===== src/rtl/operand_stack.sv =====
// operand_stack: operand stack feeding the ALU's TOS/NOS inputs and taking
// its results back as writeback or push data. It accepts one 3-bit command
// per cycle, and the outputs reflect that command one cycle later.
// Storage is a circular array. The write pointer is the low bits of count,
// so a full stack points back at slot 0.
// stack0/stack1 are shadow registers that are written together with the array.
// Optional feature macro: OPSTACK_PEAK_EN adds peak_o, the high-water mark of count.
module operand_stack #(
  parameter int WIDTH = 8,
  parameter int DEPTH = 8,
  localparam int AW = $clog2(DEPTH),
  localparam int CW = AW + 1
) (
  input  logic             clk_i,
  input  logic             reset_i,
  input  logic [2:0]       cmd_i,
  input  logic [WIDTH-1:0] push_data_i,
  input  logic [WIDTH-1:0] wb0_i,
  input  logic [WIDTH-1:0] wb1_i,
  output logic [WIDTH-1:0] stack0_o,
  output logic [WIDTH-1:0] stack1_o,
  output logic [CW-1:0]    count_o,
  output logic             empty_o,
  output logic             full_o,
`ifdef OPSTACK_PEAK_EN
  output logic [CW-1:0]    peak_o,
`endif
  output logic             err_o
);

  typedef enum logic [2:0] {
    C_NOP   = 3'b000,
    C_PUSH  = 3'b001,
    C_POP   = 3'b010,
    C_BINOP = 3'b011,
    C_WB2   = 3'b100,
    C_DUP   = 3'b101,
    C_SWAP  = 3'b110,
    C_CLEAR = 3'b111
  } cmd_e;

  logic [WIDTH-1:0] mem_q [DEPTH];
  logic [CW-1:0]    cnt_q, cnt_d;
  logic [WIDTH-1:0] s0_q, s0_d, s1_q, s1_d;
  logic             err_q, err_d;

  // Two write ports: WB2 and SWAP update both the TOS and NOS slots.
  logic             we0, we1;
  logic [AW-1:0]    wa0, wa1;
  logic [WIDTH-1:0] wd0, wd1;

  logic [AW-1:0]    ptr, ptr_m1, ptr_m2, ptr_m3;
  logic             has1, has2, has3, room;
  logic [WIDTH-1:0] third;

  assign ptr    = cnt_q[AW-1:0];
  assign ptr_m1 = ptr - AW'(1);
  assign ptr_m2 = ptr - AW'(2);
  assign ptr_m3 = ptr - AW'(3);
  assign has1   = (cnt_q != '0);
  assign has2   = (cnt_q >= CW'(2));
  assign has3   = (cnt_q >= CW'(3));
  assign room   = (cnt_q != CW'(DEPTH));
  // Entry that becomes NOS after a net pop. It is zero if the stack is too shallow.
  assign third  = has3 ? mem_q[ptr_m3] : '0;

  // Next-state decode. An illegal command changes nothing except setting err.
  always_comb begin
    cnt_d = cnt_q;
    s0_d  = s0_q;
    s1_d  = s1_q;
    err_d = err_q;
    we0   = 1'b0;
    wa0   = ptr;
    wd0   = push_data_i;
    we1   = 1'b0;
    wa1   = ptr_m2;
    wd1   = wb1_i;
    case (cmd_e'(cmd_i))
      C_PUSH: begin
        if (room) begin
          we0   = 1'b1;
          s0_d  = push_data_i;
          s1_d  = s0_q;
          cnt_d = cnt_q + CW'(1);
        end else err_d = 1'b1;
      end
      C_POP: begin
        if (has1) begin
          s0_d  = s1_q;
          s1_d  = third;
          cnt_d = cnt_q - CW'(1);
        end else err_d = 1'b1;
      end
      C_BINOP: begin
        if (has2) begin
          we0   = 1'b1;
          wa0   = ptr_m2;
          wd0   = wb0_i;
          s0_d  = wb0_i;
          s1_d  = third;
          cnt_d = cnt_q - CW'(1);
        end else err_d = 1'b1;
      end
      C_WB2: begin
        if (has2) begin
          we0  = 1'b1;
          wa0  = ptr_m1;
          wd0  = wb0_i;
          we1  = 1'b1;
          s0_d = wb0_i;
          s1_d = wb1_i;
        end else err_d = 1'b1;
      end
      C_DUP: begin
        if (has1 && room) begin
          we0   = 1'b1;
          wd0   = s0_q;
          s1_d  = s0_q;
          cnt_d = cnt_q + CW'(1);
        end else err_d = 1'b1;
      end
      C_SWAP: begin
        if (has2) begin
          we0  = 1'b1;
          wa0  = ptr_m1;
          wd0  = s1_q;
          we1  = 1'b1;
          wd1  = s0_q;
          s0_d = s1_q;
          s1_d = s0_q;
        end else err_d = 1'b1;
      end
      C_CLEAR: begin
        cnt_d = '0;
        s0_d  = '0;
        s1_d  = '0;
        err_d = 1'b0;
      end
      default: ;
    endcase
  end

  // Storage array. Its contents are don't-care after reset, so it has no reset.
  always_ff @(posedge clk_i) begin
    if (we0) mem_q[wa0] <= wd0;
    if (we1) mem_q[wa1] <= wd1;
  end

  // Architectural registers. The asynchronous reset aborts any in-flight command.
  always_ff @(posedge clk_i or posedge reset_i) begin
    if (reset_i) begin
      cnt_q <= '0;
      s0_q  <= '0;
      s1_q  <= '0;
      err_q <= 1'b0;
    end else begin
      cnt_q <= cnt_d;
      s0_q  <= s0_d;
      s1_q  <= s1_d;
      err_q <= err_d;
    end
  end

`ifdef OPSTACK_PEAK_EN
  logic [CW-1:0] peak_q, peak_d;

  // High-water mark. It moves in the same cycle count does and is zeroed by CLEAR.
  always_comb begin
    peak_d = peak_q;
    if (cmd_e'(cmd_i) == C_CLEAR) peak_d = '0;
    else if (cnt_d > peak_q)      peak_d = cnt_d;
  end

  // Peak register.
  always_ff @(posedge clk_i or posedge reset_i) begin
    if (reset_i) peak_q <= '0;
    else         peak_q <= peak_d;
  end

  assign peak_o = peak_q;
`endif

  assign stack0_o = s0_q;
  assign stack1_o = s1_q;
  assign count_o  = cnt_q;
  assign empty_o  = (cnt_q == '0);
  assign full_o   = (cnt_q == CW'(DEPTH));
  assign err_o    = err_q;

endmodule


===== config.mk =====
export PLATFORM = asap7
export DESIGN_NAME = operand_stack
export DESIGN_NICKNAME = d
export VERILOG_FILES = /design/src/rtl/operand_stack.sv
export SDC_FILE = /design/constraint.sdc
export NUM_CORES = 1
export LEC_CHECK = 0
export BUFFER_PORTS_ARGS = -buffer_cell BUFx2_ASAP7_75t_R
export CAP_MARGIN = 20
export CORE_ASPECT_RATIO = 0.75
export CORE_MARGIN = 1.2
export CORE_UTILIZATION = 56
export CORNER = WC
export DETAILED_ROUTE_END_ITERATION = 10
export GPL_ROUTABILITY_DRIVEN = 0
export PLACE_DENSITY = 0.79
export RECOVER_POWER = 100
export SLEW_MARGIN = 10
export SYNTH_ARGS = -nofsm -noshare
export SYNTH_HDL_FRONTEND = slang
export SYNTH_SLANG_ARGS = --single-unit

===== constraint.sdc =====
# times in ps, capacitances in fF
create_clock -name clk_i -period 542 [get_ports clk_i]
set_input_delay 162.6 -clock clk_i [delete_from_list [all_inputs] [get_ports clk_i]]
set_output_delay 162.6 -clock clk_i [all_outputs]
set_load 1 [all_outputs]

==> results of run 1 <==
==> worst min-delay path by stage <==
stage,startpoint,end,slack [ps],depth (start not counted)
finish,mem_q[3][5]$_DFFE_PP_,mem_q[3][5]$_DFFE_PP_,84,1
detailed placement,mem_q[3][5]$_DFFE_PP_,mem_q[3][5]$_DFFE_PP_,84,1
floorplan,mem_q[3][0]$_DFFE_PP_,mem_q[3][0]$_DFFE_PP_,81,1
global route,mem_q[3][5]$_DFFE_PP_,mem_q[3][5]$_DFFE_PP_,89,1
CTS,mem_q[3][5]$_DFFE_PP_,mem_q[3][5]$_DFFE_PP_,84,1
global placement,mem_q[3][5]$_DFFE_PP_,mem_q[3][5]$_DFFE_PP_,84,1
==> stage by stage <==
stage          setup TNS [ps]    util  instances
3_3_place_gp           -810.7  0.6565        952
4_1_cts                     0  0.6660        970
3_5_place_dp            -1207  0.6565        952
2_1_floorplan          -2.010       -        764
5_1_grt                     0  0.6639        970
6_report                    0  0.6639        970
==> Yosys cell counts, types with 18 or more instances <==
| master | instances |
|---|---|
| INVx1 | 66 |
| DFFHQNx1 | 64 |
| AO21x1 | 59 |
| OA211x2 | 59 |
| NOR2x1 | 49 |
| BUFx2 | 47 |
| NAND2x1 | 47 |
| OA21x2 | 45 |
| OR3x1 | 29 |
| AOI21x1 | 26 |
| AO221x1 | 23 |
| OR2x2 | 23 |
| AND2x2 | 22 |
| AND3x1 | 22 |
| DFFASRHQNx1 | 21 |
| AO211x2 | 18 |
| AOI221x1 | 18 |
==> layer usage <==
layer	GRT usage	vias up	part of all wire
M4	0.04806	72	0.16
M7	0	-	0
M1	-	2942	-
M3	0.2531	752	0.48
M2	0.2898	4341	0.34
M5	0.02385	4	0.022
M6	0.004400	0	0.0036
==> state kept, by name (all words and copies together), names as in the netlist <==
name and flops:
mem_q 64, stack0_o 8, stack1_o 8, count_o 4
err_o 1
==> cells by family (layout without fill, tap and decap cells) <==
logic type / count (synthesis) / in the layout / share of synthesized area
simple gates: 220 / 220 / 0.2133
xor+xnor: 6 / 6 / 0.01022
compound gates: 295 / 295 / 0.3962
fa+ha+maj: 2 / 2 / 0.004335
flops: 85 / 85 / 0.2827
other cells: 1 / 21 / 0.0004645
buf+inv: 135 / 259 / 0.09274
==> layout make-up <==
type                    count  area (sq um)  area share
repair buffers            174         16.17      0.1476
clock buffers              13         1.210     0.01105
flip-flops and latches     85         26.62      0.2430
well taps                  82         2.391     0.02183
inverters                  69         3.164     0.02888
multi-input cells         523         58.87      0.5375
clock inverters             3        0.1895    0.001730
tie cells                  21        0.9185    0.008385
==> power groups by stage <==
| stage | sequential [mW] | combinational, mW | clock (mW) |
|---|---|---|---|
| detailed placement | 0.328 | 0.665 | 0 |
| finish | 0.321 | 0.677 | 0.0803 |
| floorplan | 0.318 | 0.518 | 0 |
| global route | 0.324 | 0.703 | 0.0838 |
| CTS | 0.321 | 0.672 | 0.0800 |
| global placement | 0.327 | 0.654 | 0 |
==> repair_timing <==
action | 4_1_cts | 5_1_grt
setup buffers | 2 | 0
endpoints found under the setup margin | 2 | 2
gates cloned | 0 | 0
gates resized for setup | 1 | 3
==> run metrics, run 1 <==
R2R setup slack=15 ps; Die ar.=236.8 sq um; switching part of the total=0.4069; TritonCTS Buffers=9; Reg power frac=0.298; crit-path cells=BUFx4f > NAND2x1 > NOR2x1 > BUFx2; final worst slack=10.28 ps; Slowest-stage cell, CP=DFFASRHQNx1; Fin Hold WS=84.13 ps; RSZ-0062 raised after global routing=true; fin nets=914; first-pass GRT wire length=3789 um; crit start category=flop; Arr. time, crit path=369 ps; Worst Path Required=379 ps; Setup crit end kind=primary output; P_int=0.6383 mW; Synth Instances=744; Pleak=1251 nW; post-synth top area share=0.1982; DP Area=108.3 sq um; core area=165.0 sq um; Worst slew margin=0.5242; M4 wire len=404 um; CTS Sinks=85; fillers=840; Root Driver=BUFx4; CTS tree=done; CTS Buffer Depth=2; GRT overflow=0; DR iter-0 viols=189; pwr dens=9844 nW/um^2; fraction of layout cells with a size suffix above 1=0.4245; switching pwr=0.4387 mW; Worst Setup EP=empty_o; DIE HEIGHT=13.63 um; Distinct cells, synth=42; Ys Warns=1; Final Cycle Share=0.9810; Final setup viols=0; Power Total=1.078 mW; clock skew=7.450 ps; commonest cells after routing, fill and taps aside=BUFx2 (113), INVx1 (66), DFFHQNx1 (64), OA211x2 (59), AO21x1 (59); Post-DRT Antenna Nets=0; #FFs+latches synth=85; Finished Cell Area=109.5 sq um; Post-DP HPWL=1906 um; Cell Rows=41; Combinational Power Share=0.628; CTS H-tree lvls=3; cts hold-fix bufs=0; Horiz. Die Dim=17.37 um; vias in the first global route=7286; Via density=8.362; Fin. Hold Viols=0; area grow syn2layout=16.32%; worst skew pair latency=98 ps; worst-case reg-to-reg path depth=9; Hold Path Class=flop to flop; DP Worst Slack=-29.94 ps; Critical Path Max Stage Delay=106 ps; WL M2=839 um; clock power share=0.074; CP max FO=11; WP depth=4; fraction of registers with async set/reset=0.2471; DRT Pass-1 Iters=4; post-synthesis sequential area ratio=0.2827; fmax=1881 MHz; Clock transition at path regs=40 ps; Worst VDD drop=3.441 mV; Detail Route M3 WL=1188 um; reg2reg end=mem_q[2][1]$_DFFE_PP_; Yosys top cell by area=DFFHQNx1; crit path time final=531.7 ps; post-DR wirelength/cell=2.575 um; Starting Density=0.5708; Worst-Margin Slew=152.2 ps; pin count of the biggest net entering global routing=34; I/O Buffers=51; synthesized area=94.17 sq um; crit path from=count_o[2]$_DFFE_PP0P_; Antenna diodes=0; Worst Path Buf+Inv=2; wirelength, routed=2498 um; Total GRT Usage=0.1270; main area contributors after synthesis=DFFHQNx1 (20%), DFFASRHQNx1 (8.5%), OA211x2 (7.3%), AO21x1 (5.5%), OA21x2 (4.9%); status=completed; kind of critical path=flop to primary output; Synth Area per Inst=0.1266 sq um; Max-Cap Viols=0; CP top delay family=flip-flops; Vias=8111; worst r2r src=count_o[2]$_DFFE_PP0P_; Post-synth top flop=DFFHQNx1; I/O pins=52; DRC Markers=0; commonest non-fill, non-tap cell in the layout=BUFx2; Slew Viols, Final=0
Power figures use the tool's default switching activity.
==> run 2, diff against run 1 <==
--- a/config.mk
+++ b/config.mk
@@ -11,7 +11,8 @@
 export CORE_MARGIN = 1.2
-export CORE_UTILIZATION = 56
+export CORE_UTILIZATION = 57
 export CORNER = WC
+export CTS_BUF_LIST = BUFx8_ASAP7_75t_R
 export DETAILED_ROUTE_END_ITERATION = 10
 export GPL_ROUTABILITY_DRIVEN = 0
-export PLACE_DENSITY = 0.79
+export PLACE_DENSITY = 0.8
 export RECOVER_POWER = 100
==> constraint.sdc (replaced) <==
# times in ps, capacitances in fF
create_clock -name clk_i -period 542 [get_ports clk_i]
set_input_delay 54.2 -clock clk_i [delete_from_list [all_inputs] [get_ports clk_i]]
set_output_delay 54.2 -clock clk_i [all_outputs]
set_load 1 [all_outputs]
==> run metrics, run 2 (same netlist as run 1, synthesis figures left out) <==
Post-DRT Antenna Nets=0 (unchanged); switching pwr=0.4421 mW (was 0.4387 mW); Fin. Hold Viols=0 (unchanged); Via density=8.829 (was 8.362); Arr. time, crit path=609 ps (was 369 ps); Cell Rows=40 (was 41); area grow syn2layout=9.986% (was 16.32%); first-pass GRT wire length=3762 um (was 3789 um); TritonCTS Buffers=9 (unchanged); I/O pins=52 (unchanged); Horiz. Die Dim=17.24 um (was 17.37 um); M4 wire len=439 um (was 404 um); commonest non-fill, non-tap cell in the layout=BUFx2 (unchanged); Vias=8034 (was 8111); vias in the first global route=6991 (was 7286); Antenna diodes=0 (unchanged); Clock transition at path regs=27 ps (was 40 ps); clock power share=0.103 (was 0.074); WL M2=832 um (was 839 um); worst skew pair latency=81 ps (was 98 ps); DIE HEIGHT=13.53 um (was 13.63 um); P_int=0.6220 mW (was 0.6383 mW); Worst slew margin=0.3343 (was 0.5242); R2R setup slack=7 ps (was 15 ps); Total GRT Usage=0.1276 (was 0.1270); register name with the most flops=mem_q (unchanged); CTS tree=done (unchanged); core area=159.8 sq um (was 165.0 sq um); Final Cycle Share=0.9865 (was 0.9810); CTS Sinks=85 (unchanged); DRC Markers=0 (unchanged); Combinational Power Share=0.595 (was 0.628); wirelength, routed=2502 um (was 2498 um); Setup crit end kind=flop (was primary output); placed cell count=883 (was 952); RSZ-0062 raised after global routing=true (unchanged); Root Driver=BUFx8 (was BUFx4); status=completed (unchanged); CTS H-tree lvls=3 (unchanged); Starting Density=0.5893 (was 0.5708); Final Util=0.6482 (was 0.6639); Post-DP HPWL=1831 um (was 1906 um); clock skew=5.372 ps (was 7.450 ps); CP max FO=14 (was 11); DRT Pass-1 Iters=4 (unchanged); Final setup viols=0 (unchanged); crit start category=flop (unchanged); Worst Path Required=616 ps (was 379 ps); worst r2r src=count_o[3]$_DFFE_PP0P_ (was count_o[2]$_DFFE_PP0P_); area of the multi-input gates=58.86 sq um (was 58.87 sq um); fraction of layout cells with a size suffix above 1=0.3892 (was 0.4245); commonest cells after routing, fill and taps aside=BUFx2 (92), INVx1 (65), DFFHQNx1 (64), OA211x2 (59), AO21x1 (57) (was BUFx2 (113), INVx1 (66), DFFHQNx1 (64), OA211x2 (59), AO21x1 (59)); GRT overflow=0 (unchanged); Reg power frac=0.302 (was 0.298); Detail Route M3 WL=1160 um (was 1188 um); max reg flops=64 (unchanged); Hold Path Class=input port to asynchronous set/reset pin (was flop to flop); switching part of the total=0.4150 (was 0.4069); Worst VDD drop=3.532 mV (was 3.441 mV); Worst-Margin Slew=213.0 ps (was 152.2 ps); DR iter-0 viols=276 (was 189); CTS Buffer Depth=2 (unchanged); fillers=823 (was 840); post-DR wirelength/cell=2.749 um (was 2.575 um); pwr dens=10280 nW/um^2 (was 9844 nW/um^2); worst-case reg-to-reg path depth=8 (was 9); Die ar.=233.3 sq um (was 236.8 sq um); fin nets=856 (was 914); Slew Viols, Final=0 (unchanged); I/O Buffers=51 (unchanged); pin count of the biggest net entering global routing=43 (was 34); fmax=1870 MHz (was 1881 MHz); Max-Cap Viols=0 (unchanged); Pleak=1111 nW (was 1251 nW); sequential cell area=26.62 sq um (unchanged); kind of critical path=flop to flop (was flop to primary output); cts hold-fix bufs=0 (unchanged); final std cells w/o fill=910 (was 970); reg2reg end=mem_q[4][1]$_DFFE_PP_ (was mem_q[2][1]$_DFFE_PP_); DP Worst Slack=2.508 ps (was -29.94 ps); crit path time final=534.7 ps (was 531.7 ps); final worst slack=7.329 ps (was 10.28 ps)
run 2: changes by cell type in the layout (fill, tap and decap cells not counted), sizes merged:
cell  previous run  this run
BUF            187       125
INV             72        76
run 2: metrics by stage:
stage / hold WS [ps] / TNS [ps] / power [mW] / cell area, sq um
3_5_place_dp: 83.75 / 0 / 0.9351 / 100.3
2_1_floorplan: 80.54 / 0 / 0.8338 / 95.05
6_report: 27.87 / 0 / 1.065 / 103.6
5_1_grt: 26.79 / -5.143 / 1.094 / 103.6
3_3_place_gp: 83.30 / 0 / 0.9238 / 100.3
4_1_cts: 23.98 / 0 / 1.041 / 102.5
run 2: metal layers:
layer / vias to the layer above / global-route usage / share of wire
M1: 2826 / - / -
M2: 4296 / 0.3097 / 0.33
M3: 822 / 0.2451 / 0.46
M4: 88 / 0.03988 / 0.18
M5: 2 / 0.02704 / 0.027
M6: 0 / 0 / 0.00080
M7: - / 0 / 0
run 2: cell type report:
type	instances	share of cell area
multi-input cells	523	0.5683
flip-flops and latches	85	0.2570
repair buffers	116	0.09178
inverters	69	0.03026
well taps	80	0.02252
clock buffers	9	0.01520
tie cells	21	0.008868
clock inverters	7	0.006053
run 2: how the worst max path moves through the flow:
| stage | start | end | depth (start not counted) |
|---|---|---|---|
| after detailed placement | count_o[0]$_DFFE_PP0P_ | mem_q[6][5]$_DFFE_PP_ | 7 |
| after CTS | count_o[0]$_DFFE_PP0P_ | mem_q[6][5]$_DFFE_PP_ | 7 |
| after global placement | count_o[0]$_DFFE_PP0P_ | mem_q[6][7]$_DFFE_PP_ | 7 |
| after floorplan | count_o[1]$_DFFE_PP0P_ | stack1_o[7]$_DFFE_PP0P_ | 8 |
| after global routing | count_o[3]$_DFFE_PP0P_ | mem_q[4][1]$_DFFE_PP_ | 8 |
| final | count_o[3]$_DFFE_PP0P_ | mem_q[4][1]$_DFFE_PP_ | 8 |
run 2: timing repair:
action	in CTS	in global routing
setup buffers	0	11
gates resized for setup	0	5
setup endpoints to repair	0	34
endpoints found under the hold margin	0	0
run 2: worst max-delay path, stage by stage, from the launching register on:
cell and delay (ps):
DFFASRHQNx1 100, BUFx2 57, INVx4 21, AND2x4 36
OR4x1 96, AO211x2 74, BUFx2 49, OA21x2 43
AO221x1 48
run 2: power groups by stage:
| stage | clock network (mW) | logic, mW | registers (mW) |
|---|---|---|---|
| global placement | 0 | 0.599 | 0.324 |
| global route | 0.113 | 0.655 | 0.325 |
| finish | 0.110 | 0.634 | 0.322 |
| floorplan | 0 | 0.515 | 0.318 |
| detailed placement | 0 | 0.609 | 0.326 |
| CTS | 0.108 | 0.611 | 0.321 |
==> run 3, diff against run 2 <==
- BUFFER_PORTS_ARGS: -buffer_cell BUFx2_ASAP7_75t_R -> default
- CELL_PAD_IN_SITES_DETAIL_PLACEMENT: default -> 1
- CELL_PAD_IN_SITES_GLOBAL_PLACEMENT: default -> 1
- CORE_MARGIN: 1.2 -> default
- CORE_UTILIZATION: 57 -> 47
- DONT_BUFFER_PORTS: default -> 1
- PLACE_DENSITY: 0.8 -> 0.79
==> run metrics, run 3 (same netlist as run 1, synthesis figures left out) <==
Worst Path Required=598 ps (was 616 ps); worst r2r src=count_o[2]$_DFFE_PP0P_ (was count_o[3]$_DFFE_PP0P_); Setup crit end kind=flop (unchanged); worst skew pair latency=81 ps (about the same); GRT Max-Usage Layer=M2 (unchanged); post-DR wirelength/cell=2.963 um (was 2.749 um); I/O Buffers=0 (was 51); status=completed (unchanged); Slew Viols, Final=0 (unchanged); GRT overflow=0 (unchanged); Pleak=1065 nW (was 1111 nW); Fin Hold WS=6.077 ps (was 27.87 ps); M3 usage=0.2229 (was 0.2451); M4 GRT Util=0.03228 (was 0.03988); CTS Sinks=85 (unchanged); Hold Path Class=input port to asynchronous set/reset pin (unchanged); CP max FO=10 (was 14); Die ar.=261.5 sq um (was 233.3 sq um); register name with the most flops=mem_q (unchanged); Via density=8.718 (was 8.829); wirelength, routed=2575 um (was 2502 um); area grow syn2layout=6.736% (was 9.986%); Root Driver=BUFx8 (unchanged); clock skew=6.508 ps (was 5.372 ps); fmax=1865 MHz (was 1870 MHz); worst-case reg-to-reg path depth=6 (was 8); Vias=7576 (was 8034); reg2reg end=mem_q[3][2]$_DFFE_PP_ (was mem_q[4][1]$_DFFE_PP_); Worst slew margin=0.3943 (was 0.3343); crit start category=flop (unchanged); CTS H-tree lvls=3 (unchanged); Worst VDD drop=4.547 mV (was 3.532 mV); CTS Buffer Depth=2 (unchanged); commonest cells after routing, fill and taps aside=INVx1 (66), DFFHQNx1 (64), OA211x2 (59), AO21x1 (59), NOR2x1 (49) (was BUFx2 (92), INVx1 (65), DFFHQNx1 (64), OA211x2 (59), AO21x1 (57)); vias in the first global route=6698 (was 6991); DRT Pass-1 Iters=5 (was 4); Post-DP HPWL=1949 um (was 1831 um); Max-Cap Viols=0 (unchanged); Fin. Hold Viols=0 (unchanged); crit path time final=536.2 ps (was 534.7 ps); Cell Rows=45 (was 40); DRC Markers=0 (unchanged); pwr dens=10430 nW/um^2 (was 10280 nW/um^2); Arr. time, crit path=592 ps (was 609 ps); pin count of the biggest net entering global routing=30 (was 43); fraction of layout cells with a size suffix above 1=0.3440 (was 0.3892); Worst-Margin Slew=193.8 ps (was 213.0 ps); final worst slack=5.797 ps (was 7.329 ps); first-pass GRT wire length=3891 um (was 3762 um); Final Cycle Share=0.9893 (was 0.9865); kind of critical path=flop to flop (unchanged); max reg flops=64 (unchanged); Antenna diodes=0 (unchanged); core area=198.1 sq um (was 159.8 sq um); Horiz. Die Dim=18.34 um (was 17.24 um); fillers=1346 (was 823); Clock transition at path regs=29 ps (was 27 ps); TritonCTS Buffers=9 (unchanged); CTS tree=done (unchanged); I/O pins=52 (unchanged); DP Worst Slack=-7.748 ps (was 2.508 ps); Starting Density=0.4753 (was 0.5893); Final setup viols=0 (unchanged); Total GRT Usage=0.1171 (was 0.1276); Post-DRT Antenna Nets=0 (unchanged); M2 usage=0.2948 (was 0.3097); DIE HEIGHT=14.26 um (was 13.53 um); fin nets=805 (was 856); R2R setup slack=6 ps (was 7 ps); commonest non-fill, non-tap cell in the layout=INVx1 (was BUFx2); DR iter-0 viols=218 (was 276)
==> run 3: cell types whose count changed in the layout (fill, tap and decap cells not counted), sizes merged <==
cell,previous run,this run
BUF,125,74
CKINVDC,0,1
INV,76,75
==> run 3: critical path, cell delays in order (launching register included) <==
cell and delay, ps:
DFFASRHQNx1 115, BUFx3 51, NAND3x1 65, OA21x2 80, AOI221x1 100, BUFx2 71, AOI221x1 24
==> run 3: routing by layer <==
metal,up-vias,routed length [um],share of wire
M5,0,54,0.021
M3,539,1206,0.47
M7,-,0,0
M1,2724,-,-
M6,0,0,0
M2,4258,1002,0.39
M4,55,311,0.12
==> run 3: cell type report <==
| cell class | count | area (sq um) | share of cell area |
|---|---|---|---|
| Clock inverter | 7 | 0.9040 | 0.008993 |
| Tap cell | 90 | 2.624 | 0.02611 |
| Sequential cell | 85 | 26.62 | 0.2649 |
| Inverter | 69 | 3.120 | 0.03104 |
| Multi-Input combinational cell | 523 | 58.77 | 0.5847 |
| Timing Repair Buffer | 65 | 5.978 | 0.05947 |
| Clock buffer | 9 | 1.575 | 0.01567 |
| Tie cell | 21 | 0.9185 | 0.009138 |
==> run 3: power by group <==
group          leakage, nW  total, mW  internal, mW  switching, mW
combinational          773      0.614         0.291          0.323
sequential             251      0.323         0.270         0.0524
clock                 41.5      0.111        0.0506         0.0608
total                 1070       1.05         0.612          0.436
==> run 3: worst max path at each step <==
stage                      startpoint                 endpoint  slack (ps)  cells after the start
2_1_floorplan  count_o[1]$_DFFE_PP0P_  stack1_o[7]$_DFFE_PP0P_          33                      8
3_3_place_gp   count_o[0]$_DFFE_PP0P_    mem_q[2][1]$_DFFE_PP_           8                      7
3_5_place_dp   count_o[0]$_DFFE_PP0P_    mem_q[6][5]$_DFFE_PP_          -8                      8
4_1_cts        count_o[1]$_DFFE_PP0P_    mem_q[1][4]$_DFFE_PP_           1                      7
5_1_grt        count_o[0]$_DFFE_PP0P_    mem_q[5][1]$_DFFE_PP_      -0.005                      8
6_report       count_o[2]$_DFFE_PP0P_    mem_q[3][2]$_DFFE_PP_           6                      6
==> run 3: repair_timing <==
action | CTS | global route
endpoints found under the hold margin | 4 | 0
resized for setup | 1 | 3
hold buffers | 2 | 0
setup buffers | 3 | 8
cloned | 0 | 0
pin swaps | 0 | 3
setup endpoints to repair | 13 | 28
==> run 3: stage by stage <==
step | area (sq um) | std cells | total power [mW] | TNS (ps) | utilization
after detailed placement | 96.88 | 840 | 0.9237 | -41.95 | 0.4890
after global routing | 100.5 | 869 | 1.082 | -0.004940 | 0.5073
after CTS | 99.77 | 861 | 1.035 | 0 | 0.5035
after global placement | 96.88 | 840 | 0.9101 | 0 | 0.4890
final | 100.5 | 869 | 1.049 | 0 | 0.5073
after floorplan | 95.05 | 764 | 0.8338 | 0 | -
